===== src/rtl/ahb_sram_slv.sv =====
// AHB-Lite slave front end for a single-port synchronous SRAM (32-bit data).
// Define AHB_SRAM_ERR_RESP_EN for a two-cycle ERROR response to illegal transfers.
module ahb_sram_slv #(
    parameter int SRAM_AW = 14
) (
    input  logic               hclk,
    input  logic               hresetn,
    input  logic               hsel,
    input  logic               hwrite,
    input  logic               hready,
    input  logic [1:0]         htrans,
    input  logic [2:0]         hsize,
    input  logic [2:0]         hburst,
    input  logic [31:0]        haddr,
    input  logic [31:0]        hwdata,
    output logic               hready_resp,
    output logic [1:0]         hresp,
    output logic [31:0]        hrdata,
    output logic               sram_csn,
    output logic [3:0]         sram_wen,
    output logic [SRAM_AW-1:0] sram_addr,
    output logic [31:0]        sram_wdata,
    input  logic [31:0]        sram_rdata
);

`ifdef AHB_SRAM_ERR_RESP_EN
    typedef enum logic [2:0] {S_IDLE, S_WDATA, S_RPEND, S_ERR1, S_ERR2} state_t;
`else
    typedef enum logic [2:0] {S_IDLE, S_WDATA, S_RPEND} state_t;
`endif

    state_t             r_state;
    state_t             w_state_nxt;
    logic [SRAM_AW-1:0] r_waddr;
    logic [SRAM_AW-1:0] w_waddr_nxt;
    logic [SRAM_AW-1:0] r_raddr;
    logic [SRAM_AW-1:0] w_raddr_nxt;
    logic [SRAM_AW-1:0] r_sram_addr;
    logic [SRAM_AW-1:0] w_word;
    logic [3:0]         r_wlanes;
    logic [3:0]         w_wlanes_nxt;
    logic [3:0]         w_lanes;
    logic [31:0]        r_sram_wdata;
    logic               r_rvalid;
    logic               w_rvalid_nxt;
    logic               w_acc;
    logic               w_legal;
    logic               w_open;
    logic               w_unused;

    assign w_unused = ^{hburst, htrans[0]};
    // Gated by reset so a held address phase cannot touch the SRAM in reset
    assign w_acc    = hresetn & hsel & hready & htrans[1];
    assign w_word   = haddr[SRAM_AW+1:2];
    assign hrdata   = r_rvalid ? sram_rdata : 32'h0;

    always_comb begin
        w_legal = (hsize <= 3'd2) && (haddr[31:SRAM_AW+2] == '0);
        w_lanes = 4'b1111;
        case (hsize)
            3'd0: w_lanes = 4'b0001 << haddr[1:0];
            3'd1: begin
                w_lanes = haddr[1] ? 4'b1100 : 4'b0011;
                if (haddr[0])
                    w_legal = 1'b0;
            end
            3'd2: begin
                if (haddr[1:0] != 2'b00)
                    w_legal = 1'b0;
            end
            default: w_lanes = 4'b1111;
        endcase
    end

    always_comb begin
        w_state_nxt  = r_state;
        w_waddr_nxt  = r_waddr;
        w_wlanes_nxt = r_wlanes;
        w_raddr_nxt  = r_raddr;
        w_rvalid_nxt = 1'b0;
        w_open       = 1'b1;
        hready_resp  = 1'b1;
        hresp        = 2'b00;
        sram_csn     = 1'b1;
        sram_wen     = 4'hF;
        sram_addr    = r_sram_addr;
        sram_wdata   = r_sram_wdata;
        case (r_state)
            S_WDATA: begin
                sram_csn    = 1'b0;
                sram_wen    = ~r_wlanes;
                sram_addr   = r_waddr;
                sram_wdata  = hwdata;
                w_state_nxt = S_IDLE;
            end
            S_RPEND: begin
                hready_resp  = 1'b0;
                sram_csn     = 1'b0;
                sram_addr    = r_raddr;
                w_rvalid_nxt = 1'b1;
                w_open       = 1'b0;
                w_state_nxt  = S_IDLE;
            end
`ifdef AHB_SRAM_ERR_RESP_EN
            S_ERR1: begin
                hready_resp = 1'b0;
                hresp       = 2'b01;
                w_open      = 1'b0;
                w_state_nxt = S_ERR2;
            end
            S_ERR2: begin
                hresp       = 2'b01;
                w_state_nxt = S_IDLE;
            end
`endif
            default: w_state_nxt = S_IDLE;
        endcase
        if (w_open && w_acc && w_legal) begin
            if (hwrite) begin
                w_waddr_nxt  = w_word;
                w_wlanes_nxt = w_lanes;
                w_state_nxt  = S_WDATA;
            end else if (r_state == S_WDATA) begin
                // SRAM port is busy with the write; replay the read next cycle
                w_raddr_nxt = w_word;
                w_state_nxt = S_RPEND;
            end else begin
                sram_csn     = 1'b0;
                sram_addr    = w_word;
                w_rvalid_nxt = 1'b1;
            end
        end
`ifdef AHB_SRAM_ERR_RESP_EN
        if (w_open && w_acc && !w_legal)
            w_state_nxt = S_ERR1;
`endif
    end

    always_ff @(posedge hclk or negedge hresetn) begin
        if (!hresetn) begin
            r_state      <= S_IDLE;
            r_waddr      <= '0;
            r_raddr      <= '0;
            r_wlanes     <= '0;
            r_rvalid     <= 1'b0;
            r_sram_addr  <= '0;
            r_sram_wdata <= '0;
        end else begin
            r_state      <= w_state_nxt;
            r_waddr      <= w_waddr_nxt;
            r_raddr      <= w_raddr_nxt;
            r_wlanes     <= w_wlanes_nxt;
            r_rvalid     <= w_rvalid_nxt;
            r_sram_addr  <= sram_addr;
            r_sram_wdata <= sram_wdata;
        end
    end

endmodule


===== config.mk =====
export PLATFORM = ihp-sg13g2
export DESIGN_NAME = ahb_sram_slv
export DESIGN_NICKNAME = d
export VERILOG_FILES = /design/src/rtl/ahb_sram_slv.sv
export SDC_FILE = /design/constraint.sdc
export NUM_CORES = 1
export LEC_CHECK = 0
export BUFFER_PORTS_ARGS = -buffer_cell sg13g2_buf_2
export CAP_MARGIN = 20
export CORE_MARGIN = 20
export CORE_UTILIZATION = 45
export DETAILED_ROUTE_END_ITERATION = 10
export GPL_ROUTABILITY_DRIVEN = 0
export PLACE_DENSITY = 0.76
export SETUP_SLACK_MARGIN = 0.15
export SYNTH_ARGS = -nofsm -noshare
export SYNTH_HDL_FRONTEND = slang
export SYNTH_SLANG_ARGS = --single-unit

===== constraint.sdc =====
create_clock -name hclk -period 1.7 [get_ports hclk]
set_input_delay 0.34 -clock hclk [delete_from_list [all_inputs] [get_ports hclk]]
set_output_delay 0.34 -clock hclk [all_outputs]
set_load 0.02 [all_outputs]

Word-level counts from Yosys, hierarchy flattened
Cells that the tools add are included.
{ "word_totals": {"regBits": 82, "input_bits": 109, "out_inout_bits": 86, "elab_cells": 51} }
{ "op_classes": {"magnitude_cmp": 1, "eq_ne": 4, "shift": 1, "n_mux": 24, "bitwise_logic": 5, "reduce_logical": 9} }
{ "ops": {"columns": ["cell", "n"], "rows": [
  ["32-bit two-way mux", 2],
  ["14-bit two-way mux", 3],
  ["14-bit case mux with 2 select lines", 1],
  ["16-bit zero test", 1],
  ["1-bit two-way mux", 11],
  ["4-bit two-way mux", 2],
  ["4-bit case mux with 2 select lines", 1],
  ["3-bit by 1-bit equality test with 1-bit output (second input constant)", 2],
  ["3-bit by 2-bit equality test with 1-bit output (second input constant)", 2],
  ["2-bit two-way mux", 3],
  ["4-bit inverter", 1],
  ["1-bit by 2-bit << shifter with 4-bit output (first input constant)", 1],
  ["1-bit AND", 3],
  ["3-bit by 2-bit less-or-equal comparator with 1-bit output (second input constant)", 1],
  ["1-bit logical AND", 3],
  ["3-bit zero test", 1],
  ["3-bit AND reduction", 1],
  ["1-bit case mux with 2 select lines", 1],
  ["2-bit AND reduction", 1],
  ["2-bit nonzero test", 1],
  ["2-bit OR reduction", 1],
  ["1-bit inverter", 1]
]} }

Logic depth before layout (Yosys ltp)
Gate-level depths: netlist of run 1.
{ "depth": {"ltp_word": 6, "ltp_mapped": 8, "mapped_depth_nobuf": 5} }

Worst setup path after synthesis of run 1
OpenSTA, ideal clock, no wires.
{ "synth_path": {"path_type": "input -> output", "startpoint": "in haddr[28]", "endpoint": "out sram_addr[10]", "t_arrival_ps": 1283, "required_time_ps": 1360, "setup_slack_ps": 77, "path_stages": 6, "path_buffers": 1, "cell_sequence": "nor4_1 -> nand3_1 -> nor4_2 -> buf_1 -> nand3b_1 -> nand3_1"} }
{ "synth_via": {"elab_chain_cells": 6, "elab_cells_between_ends": 7, "classes_between": "4 x mux; 3 x reduce/logical"} }
{ "synth_rtl": {"columns": ["item", "line_no", "source"], "rows": [
  ["start, declared", "14", "input logic [31:0] haddr,"],
  ["16-bit zero test (*)", "58", "w_legal = (hsize <= 3'd2) && (haddr[31:SRAM_AW+2] == '0);"],
  ["1-bit logical AND (*)", "58", null],
  ["1-bit two-way mux, on equally long branches", "68, 64", null],
  ["1-bit case mux with 2 select lines (*)", "60", "case (hsize)"],
  ["1-bit logical AND (*)", "118", "if (w_open && w_acc && w_legal) begin"],
  ["14-bit two-way mux (*)", "118", null],
  ["end, declared", "21", "output logic [SRAM_AW-1:0] sram_addr,"]
]} }
Every way passes the cells marked *; elsewhere a longest branch is shown, timed or not.

Final worst setup path of run 1
{ "layout_path": {"startpoint": "reg r_state[0]", "endpoint": "out sram_addr[0]"} }
{ "layout_via": {"elab_chain_cells": 5, "elab_cells_between_ends": 9, "classes_between": "2 x eq/ne; 5 x mux; 2 x reduce/logical"} }
{ "layout_rtl": {"columns": ["item", "line_no", "source"], "rows": [
  ["start, declared", "32", "state_t r_state;"],
  ["start signal, assigned", "149", "r_state <= w_state_nxt;"],
  ["3-bit by 2-bit equality test with 1-bit output / 3-bit by 1-bit equality test with 1-bit output (equally long branches)", "88, 123", null],
  ["14-bit case mux with 2 select lines / 1-bit two-way mux (equally long branches)", "88", "case (r_state)"],
  ["14-bit two-way mux / 1-bit logical AND (equally long branches)", "123, 118", null],
  ["14-bit two-way mux / 1-bit logical AND (equally long branches)", "119, 118", null],
  ["14-bit two-way mux (*)", "118", null]
]} }
Marked as above.

==> results of run 1 <==
==> worst reg2reg max path, stage delays in order, from the launching register on <==
cell and delay [ns]:
dfrbpq_2 0.21, nand2b_2 0.10, nand3_1 0.09, nor4_2 0.15, buf_8 0.14, buf_8 0.08, nand3_1 0.10, nand3_1 0.08
buf_1 0.07, buf_1 0.06, buf_1 0.07, buf_2 0.08, buf_1 0.06, buf_1 0.07, buf_1 0.07, buf_1 0.06
buf_1 0.06, buf_1 0.06, buf_1 0.06
==> stage by stage <==
stage          utilization, %  std cells
2_1_floorplan               -        377
3_3_place_gp             60.3        588
3_5_place_dp             60.3        588
4_1_cts                  64.9        637
5_1_grt                  66.1        647
6_report                 66.1        647
==> what timing repair did <==
item                                    CTS  global route
setup buffers                            17            10
endpoints found under the hold margin     0             0
pin swaps                                 3             2
resized for setup                        28            19
endpoints found under the setup margin   51            40
==> final cells by class <==
type	instances	area share (%)
clock buffer	17	3.87
multi-input combinational	260	30.2
tie	2	0.143
clock inverter	15	0.806
inverter	3	0.161
timing repair buffer	269	25.6
sequential	81	39.2
==> power breakdown <==
| group | internal, mW | switching (mW) |
|---|---|---|
| logic | 0.121 | 0.130 |
| registers | 2.54 | 0.00758 |
| clock network | 0.735 | 0.525 |
| total | 3.40 | 0.662 |
==> layout by cell type, fill, tap and decap left out, drive strengths merged <==
| cell | Yosys | layout |
|---|---|---|
| nor2 | 20 | 20 |
| and3 | 2 | 2 |
| o21ai | 18 | 18 |
| nand2 | 35 | 35 |
| nand3 | 29 | 29 |
| buf | 31 | 286 |
| nand3b | 14 | 14 |
| and2 | 35 | 35 |
| a21oi | 18 | 18 |
| nand4 | 1 | 1 |
| nor2b | 4 | 4 |
| nor4 | 3 | 3 |
| mux2 | 78 | 78 |
| tielo | 1 | 2 |
| dfrbpq | 81 | 81 |
| nor3 | 1 | 1 |
| inv | 3 | 18 |
| nand2b | 2 | 2 |
==> sequential cells by signal (all words and copies together) (netlist names) <==
name          count
r_wlanes          4
r_sram_addr      14
r_rvalid          1
r_state           2
r_waddr          14
r_raddr          14
r_sram_wdata     32
==> routing by layer <==
layer | up-vias | routed length, microns | GRT usage [%]
Metal1 | 1877 | - | -
Metal2 | 1655 | 10800 | 23.7
Metal3 | 77 | 7730 | 12.8
Metal4 | 0 | 389 | 0
Metal5 | - | 0 | 0
==> final timing paths <==
kind | from | endpoint | slack, ns | depth (start not counted)
worst max-delay path | r_state[0] | sram_addr[0] | -0.08 | 9
worst min-delay path | hwdata[21] | r_sram_wdata[21] | 0.22 | 2
worst max register to register | r_state[0] | r_sram_addr[0] | -0.07 | 18
worst min register to register | r_wlanes[3] | r_wlanes[3] | 0.32 | 1
max in group asynchronous | hresetn | r_raddr[6] | 0.47 | 6
min in group asynchronous | hresetn | r_sram_wdata[15] | 0.37 | 2
==> cell families (layout without fill, tap and decap cells) <==
group,Yosys count,in the layout,share of synthesized area [%]
other,1,2,0.0995
AO/OA/AOI/OAI,36,36,4.48
flip-flops,81,81,54.4
AND/OR/NAND/NOR,146,146,17.8
buffers and inverters,34,304,3.81
multiplexers,78,78,19.4
==> impl_metrics.csv, run 1 <==
group,metric,value,unit
status,status,"finished, violations left",
status,failed_checks,"fanout limit, setup timing",
sta,finalHoldViolCount,0,
layout,nFillCells,712,
place,port_buffers,188,
yosys,synth_most_common_cell,"dfrbpq_1",
setup_path,critPathSlowestCell,"dfrbpq_2",
clocking,clk_pin_slew,0.04,ns
sta,fin_skew,0.00412,ns
yosys,yosysUniqueCellTypes,22,
floorplan,dieArea,0.0280,sq mm
floorplan,num_rows,32,
power,totalPowerFinal,4.06,mW
sta,rsz0062_at_grt,"true",
clocking,cts-root-buf,"buf_4",
layout,layout-drive-gt1-share,37.6,%
yosys,ys_warn_count,1,
floorplan,core,0.0153,sq mm
layout,multiInputGateArea,0.00306,sq mm
clocking,clock_latency,0.33,ns
setup_path,crit_top_cell,"buf_8",
sta,final.min_clock_period,1.78,ns
yosys,synth_area_leader_cell,"dfrbpq_1",
routing,drtPass1Iterations,4,
power,leakage,409,nW
clocking,clock_tree.buffer_depth,2,
yosys,ys.flop_type,"dfrbpq_1",
grt,antenna_found_initial,0,
layout,diodes,0,
sta,fin_crit_sh,105,%
routing,ant_nets,0,
grt,grt-ovfl-total,0,
layout,final_cell_area,0.0101,sq mm
yosys,syn_inst,376,
place,post-place-ws,-0.0693,ns
sta,setup-violations-final,15,
yosys,synth_top_cell_area_share,54.4,%
setup_path,cp-end-kind,"primary output",
floorplan,initial_core_util,47.6,%
setup_path,path_buf_inv,4,
setup_path,crit_arrival,1.44,ns
yosys,synth-seq-cells,81,
sta,whs,0.215,ns
routing,viasPerCell,5.58,
floorplan,ios,195,
yosys,avgSynthCellArea,19.4,sq um
clocking,cts_buffers,17,
sta,fmax,563,MHz
floorplan,die_x,167,microns
setup_path,start_kind,"flip-flop",
grt,grt_pass1_vias,3717,
grt,grt_max_degree,17,
setup_path,worst_ep_required_time,1.36,ns
setup_path,crit_type,"reg2out",
sta,setup_tns,-0.547,ns
sta,finalMaxSlewViolations,0,
place,post_dp_cell_area,0.00924,sq mm
power,vdd_ir_drop_max,5710,uV
sta,fanout_violations,1,
grt,track_usage,8.79,%
routing,drcViolationCount,0,
yosys,yosysSeqAreaShare,54.4,%
routing,wl_per_cell,29.3,microns
routing,wirelength,18900,microns
setup_path,critPathTopFamily,"simple AND/OR/NAND/NOR gates",
run,max_cap_violations,0,
setup_path,crit_fanout,7,
grt,grt_first_pass_wirelength,27900,microns
clocking,cts_hold_buf,0,
sta,setup_slack,-0.0769,ns
clocking,cts_max_level,4,
power,power_density,401,mW/mm^2
setup_path,path_cells,"nand2b_2 > nand3_1 > nor4_2 > buf_8 > buf_8 > nand3b_1 > nand3_1 > buf_2 > buf_8",
setup_path,slowest_delay,0.21,ns
layout,nets,743,
routing,vias,3609,
sta,tightest_slew,0.230,ns
floorplan,n_tap_cell,0,
layout,register_area,0.00397,sq mm
min_path,hp-class,"in2reg",
yosys,synth_area_leaders,"dfrbpq_1 (54%), mux2_1 (19%), and2_1 (4.4%)",
yosys,ys_top_cells_by_count,"dfrbpq_1 (81), mux2_1 (78), and2_1 (35), nand2_1 (35), nand3_1 (29)",
layout,syn_to_final_growth,38.9,%
sta,slew_headroom,90.8,%
place,dp_hpwl,14900,microns
clocking,tritoncts,"done",
clocking,cts_sinks,81,
yosys,synth_area,0.00730,sq mm
routing,drtIter0Drc,200,
floorplan,die_h,167,microns
Note: power is estimated with default switching activity, not from simulation.
==> run 2, diff against run 1 <==
--- a/config.mk
+++ b/config.mk
@@ -11,6 +11,7 @@
 export CORE_UTILIZATION = 45
 export DETAILED_ROUTE_END_ITERATION = 10
 export GPL_ROUTABILITY_DRIVEN = 0
+export GPL_TIMING_DRIVEN = 0
 export PLACE_DENSITY = 0.76
 export SETUP_SLACK_MARGIN = 0.15
 export SYNTH_ARGS = -nofsm -noshare
==> run 2 against run 1 <==
Net effect:
- the flow still finishes with violations (fanout limit, setup timing)
- total power is 2.9% higher
- final area up 14%
- sequential share of layout area fell by 4.9 points
- clock-buffer cell count unchanged
- clock skew about the same
- setup slack worse by 0.18 ns
- wire length up 23%
- fmax shrank 9.3%
- combinational power rose by 38%
==> impl_metrics.csv, run 2 (synthesized netlist as in run 1, its figures left out) <==
group,metric,value,unit
layout,final_cell_area,0.0116,sq mm
sta,fin_crit_sh,115,%
clocking,cts_max_level,4,
layout,final_common_cell,"buf_2",
min_path,min_path_cells,2,
sta,finalHoldViolCount,0,
clocking,cts_sinks,81,
status,status,"finished, violations left",
place,dp_hpwl,16200,microns
sta,fanout_violations,1,
place,port_buffers,187,
layout,final_cell_mix,"buf_2 (166), buf_1 (87), dfrbpq_1 (81)",
setup_path,crit_type,"reg2out",
sta,slew_headroom,89.6,%
routing,wl_per_cell,33.3,microns
routing,wirelength,23200,microns
power,clockPowerShare,30.7,%
grt,grt-ovfl-total,0,
sta,finalMaxSlewViolations,0,
clocking,cts-root-buf,"buf_4",
floorplan,core,0.0153,sq mm
clocking,clock_tree.buffer_depth,2,
clocking,cts_buffers,17,
floorplan,num_rows,32,
floorplan,dieArea,0.0280,sq mm
routing,drtIter0Drc,268,
grt,grt_first_pass_wirelength,32000,microns
power,pwr-share-seq,61.0,%
setup_path,cp-end-kind,"primary output",
sta,tightest_slew,0.262,ns
grt,track_usage,10.3,%
power,vdd_ir_drop_max,8600,uV
power,p_switching,707,uW
floorplan,ios,195,
routing,viasPerCell,5.97,
layout,nFillCells,566,
sta,setup-violations-final,16,
power,leakage,370,nW
layout,largest_reg_flops,32,
layout,register_area,0.00397,sq mm
setup_path,rrSetupSlack,-0.25,ns
layout,nets,794,
sta,rsz0062_at_grt,"true",
power,switching_share,16.9,%
floorplan,initial_core_util,47.6,%
clocking,tritoncts,"done",
routing,vias,4170,
status,failed_checks,"fanout limit, setup timing",
layout,layout-drive-gt1-share,37.2,%
sta,fmax,510,MHz
routing,drcViolationCount,0,
power,combinationalPowerShare,8.3,%
layout,multiInputGateArea,0.00307,sq mm
sta,setup_slack,-0.260,ns
setup_path,worst_ep_required_time,1.36,ns
layout,largest-register,"r_sram_wdata",
floorplan,die_h,167,microns
min_path,hold_path.startpoint,"haddr[3]",
setup_path,r2r_cells,21,
sta,whs,0.212,ns
setup_path,start_kind,"flip-flop",
grt,antenna_found_initial,0,
floorplan,n_tap_cell,0,
power,power_density,361,mW/mm^2
run,max_cap_violations,0,
floorplan,die_x,167,microns
setup_path,crit_fanout,8,
routing,ant_nets,0,
power,p_int,3.47,mW
setup_path,reg2reg_from,"r_state[1]",
min_path,hp-class,"in2reg",
setup_path,reg2reg_to,"r_sram_addr[4]",
min_path,whs_endpoint,"r_raddr[1]",
layout,syn_to_final_growth,58.4,%
clocking,clk_pin_slew,0.04,ns
layout,diodes,0,
place,post_dp_cell_area,0.00928,sq mm
routing,drtPass1Iterations,4,
grt,grt_pass1_vias,4135,
sta,final.min_clock_period,1.96,ns
clocking,clock_latency,0.33,ns
setup_path,crit_arrival,1.62,ns
grt,grt_max_degree,17,
sta,fin_skew,0.00440,ns
run 2: cell types whose count changed in the layout (fill, tap and decap cells not counted), sizes merged:
cell / before / now
buf: 286 / 337
run 2: what timing repair did:
action	CTS	global route
endpoints found under the setup margin	100	63
setup buffers	48	16
hold buffers	0	0
pin swaps	9	4
resized for setup	110	34
run 2: how the worst max path moves through the flow:
stage	endpoint	slack, ns	start
6_report	sram_addr[11]	-0.26	r_state[1]
5_1_grt	sram_addr[11]	-0.38	r_state[1]
4_1_cts	sram_addr[4]	-0.22	hresetn
3_5_place_dp	sram_addr[4]	-1.12	hresetn
3_3_place_gp	sram_addr[7]	-1.14	hresetn
2_1_floorplan	sram_addr[10]	0.17	haddr[23]
run 2: critical path, cell delays in order, from the launching register on:
cell and delay, ns:
dfrbpq_1 0.17, buf_2 0.09, buf_8 0.08, nand2b_2 0.05, nand3_1 0.09, nor4_2 0.15, buf_4 0.16, buf_8 0.09
buf_16 0.07, nand3b_1 0.07, nand3_1 0.12, buf_2 0.13
run 2: final cells by class:
cell class,count,share of cell area [%]
buffer,31,4.27
clock buffer,17,3.39
clock inverter,15,0.706
inverter,3,0.141
multi-input combinational,260,26.6
sequential,81,34.3
tie,2,0.126
timing repair buffer,289,30.5
run 2: power groups by stage:
| stage | clock network, mW | logic [mW] | registers, mW |
|---|---|---|---|
| floorplan | 0 | 0.0867 | 2.57 |
| global placement | 0 | 0.231 | 2.57 |
| detailed placement | 0 | 0.250 | 2.57 |
| CTS | 1.28 | 0.322 | 2.55 |
| global route | 1.36 | 0.367 | 2.55 |
| finish | 1.28 | 0.347 | 2.55 |
run 2: through the flow:
step                util [%]  setup slack [ns]  cells  TNS [ns]  power (mW)
floorplan                  -             0.168    377         0        2.66
global placement        58.7             -1.14    564    -55.08        2.81
detailed placement      60.5             -1.12    602    -56.37        2.82
CTS                     72.6            -0.220    682     -2.99        4.15
global route            75.4            -0.379    698     -5.67        4.27
finish                  75.4            -0.260    698     -3.61        4.17
run 2: layer usage:
layer | wire, microns | GRT usage [%]
Metal2 | 12400 | 27.1
Metal3 | 9410 | 15.3
Metal4 | 1310 | 0.0799
Metal5 | 88 | 0
==> run 3, diff against run 2 <==
==> constraint.sdc (replaced) <==
create_clock -name hclk -period 1.7 [get_ports hclk]
set_input_delay 0.34 -clock hclk [delete_from_list [all_inputs] [get_ports hclk]]
set_output_delay 0.34 -clock hclk [all_outputs]
set_load 0.005 [all_outputs]
==> run 3 against run 2 <==
Net effect:
- sequential power hardly changed
- final area is 7.1% lower
- combinational power down 28%
- highest routed layer unchanged
- largest cell class is now sequential cells
- critical endpoint is now sram_addr[13]
- via count shrank 5.8%
- critical path type is now in2out
- the flow still finishes with violations (fanout limit, setup timing)
==> impl_metrics.csv, run 3 (synthesized netlist as in run 1, its figures left out) <==
group,metric,value,unit
floorplan,num_rows,32,
floorplan,die_h,167,microns
sta,final.min_clock_period,1.90,ns
setup_path,crit_type,"in2out",
clocking,clock_tree.buffer_depth,2,
clocking,clk_pin_slew,0.03,ns
grt,grt_first_pass_wirelength,31200,microns
routing,wirelength,21600,microns
power,p_int,3.41,mW
floorplan,n_tap_cell,0,
layout,multiInputGateArea,0.00306,sq mm
power,switching_share,16.4,%
layout,syn_to_final_growth,47.2,%
status,failed_checks,"fanout limit, setup timing",
sta,finalMaxSlewViolations,0,
layout,stdcell_count,658,
routing,viasPerCell,5.97,
setup_path,crit_arrival,1.56,ns
grt,grt_max_degree,17,
routing,vias,3929,
clocking,cts_buffers,17,
clocking,cts_sinks,81,
sta,finalHoldViolCount,0,
power,pwr-share-seq,62.4,%
run,max_cap_violations,0,
floorplan,core,0.0153,sq mm
layout,final_common_cell,"buf_2",
clocking,cts-root-buf,"buf_4",
place,place_inst,601,
sta,whs,0.168,ns
sta,setup-violations-final,15,
floorplan,die_x,167,microns
grt,grt_pass1_vias,4016,
clocking,cts_max_level,4,
layout,finish.utilization,70.1,%
setup_path,crit_fanout,6,
routing,drcViolationCount,0,
sta,fin_skew,0.00355,ns
sta,slew_headroom,89.4,%
sta,rsz0062_at_grt,"true",
layout,diodes,0,
floorplan,dieArea,0.0280,sq mm
grt,grt-ovfl-total,0,
place,post_dp_cell_area,0.00927,sq mm
place,post-place-ws,-1.04,ns
layout,register_area,0.00397,sq mm
setup_path,worst_ep_required_time,1.36,ns
layout,nets,754,
routing,wl_metal2,11400,microns
floorplan,ios,195,
sta,fin_crit_sh,111,%
grt,antenna_found_initial,0,
power,leakage,392,nW
status,status,"finished, violations left",
sta,fmax,528,MHz
sta,setup_slack,-0.195,ns
layout,nFillCells,669,
layout,final_cell_area,0.0107,sq mm
layout,largest-register,"r_sram_wdata",
routing,drtIter0Drc,225,
place,dp_hpwl,16500,microns
clocking,cts_hold_buf,0,
power,combinationalPowerShare,6.1,%
clocking,clock_latency,0.34,ns
layout,final_cell_mix,"buf_2 (193), dfrbpq_1 (80), mux2_1 (78)",
floorplan,initial_core_util,47.6,%
sta,setup_tns,-2.14,ns
power,totalPowerFinal,4.08,mW
routing,wl_metal4,687,microns
grt,track_usage,10.0,%
setup_path,cp-end-kind,"primary output",
routing,ant_nets,0,
setup_path,r2r_cells,14,
clocking,tritoncts,"done",
power,vdd_ir_drop_max,4070,uV
power,clockPowerShare,31.4,%
power,p_switching,670,uW
layout,largest_reg_flops,32,
power,power_density,380,mW/mm^2
routing,wl_per_cell,32.9,microns
sta,tightest_slew,0.267,ns
sta,fanout_violations,1,
place,port_buffers,187,
routing,wl_metal3,9520,microns
routing,drtPass1Iterations,4,
setup_path,start_kind,"primary input",
min_path,hp-class,"in2async",
layout,layout-drive-gt1-share,38.3,%
[run 3: cell types whose count changed in the layout (fill, tap and decap cells not counted), moves of 3 or more]
cell / delta
buf_1: -35
buf_2: +27
buf_4: +5
buf_8: -37
mux2_1: +3
mux2_2: -3
[run 3: worst max-delay path: stages]
cell	delay, ns
buf_16	0.06
buf_16	0.07
buf_16	0.06
nor2b_2	0.09
nand4_1	0.14
nor4_2	0.16
buf_4	0.15
buf_2	0.09
buf_8	0.07
nand3b_1	0.08
nand3_1	0.13
buf_2	0.11
[run 3: power groups by stage]
stage | logic (mW) | clock network, mW | registers (mW)
after floorplan | 0.0640 | 0 | 2.57
after global placement | 0.209 | 0 | 2.57
after detailed placement | 0.229 | 0 | 2.57
after CTS | 0.236 | 1.29 | 2.55
after global routing | 0.269 | 1.37 | 2.55
final | 0.250 | 1.28 | 2.55
[run 3: worst paths after layout]
kind                                          to       startpoint  slack, ns
worst max-delay path               sram_addr[13]          hresetn      -0.20
worst min-delay path                  r_waddr[2]          hresetn       0.17
worst max register to register       r_wlanes[3]       r_state[1]       0.13
worst min register to register   r_sram_wdata[9]  r_sram_wdata[9]       0.32
max in group asynchronous        r_sram_wdata[0]          hresetn       0.71
min in group hclk               r_sram_wdata[14]       hwdata[14]       0.21
[run 3: repair_timing]
| action | CTS | global route |
|---|---|---|
| resized for setup | 82 | 17 |
| pin swaps | 21 | 7 |
| endpoints found under the setup margin | 100 | 60 |
| setup buffers | 17 | 9 |
[run 3: final cells by class]
class	instances	share of cell area [%]
sequential	81	37.0
multi-input combinational	260	28.5
timing repair buffer	249	25.0
buffer	31	4.86
clock buffer	17	3.65
clock inverter	15	0.760
inverter	3	0.152
tie	2	0.135
[run 3: routing by layer]
layer	vias up	global-route usage, %	share of wire [%]
Metal4	3	0.0320	3.2
Metal5	-	0	0.065
Metal3	135	15.8	44
Metal2	1882	25.3	53
Metal1	1909	-	-
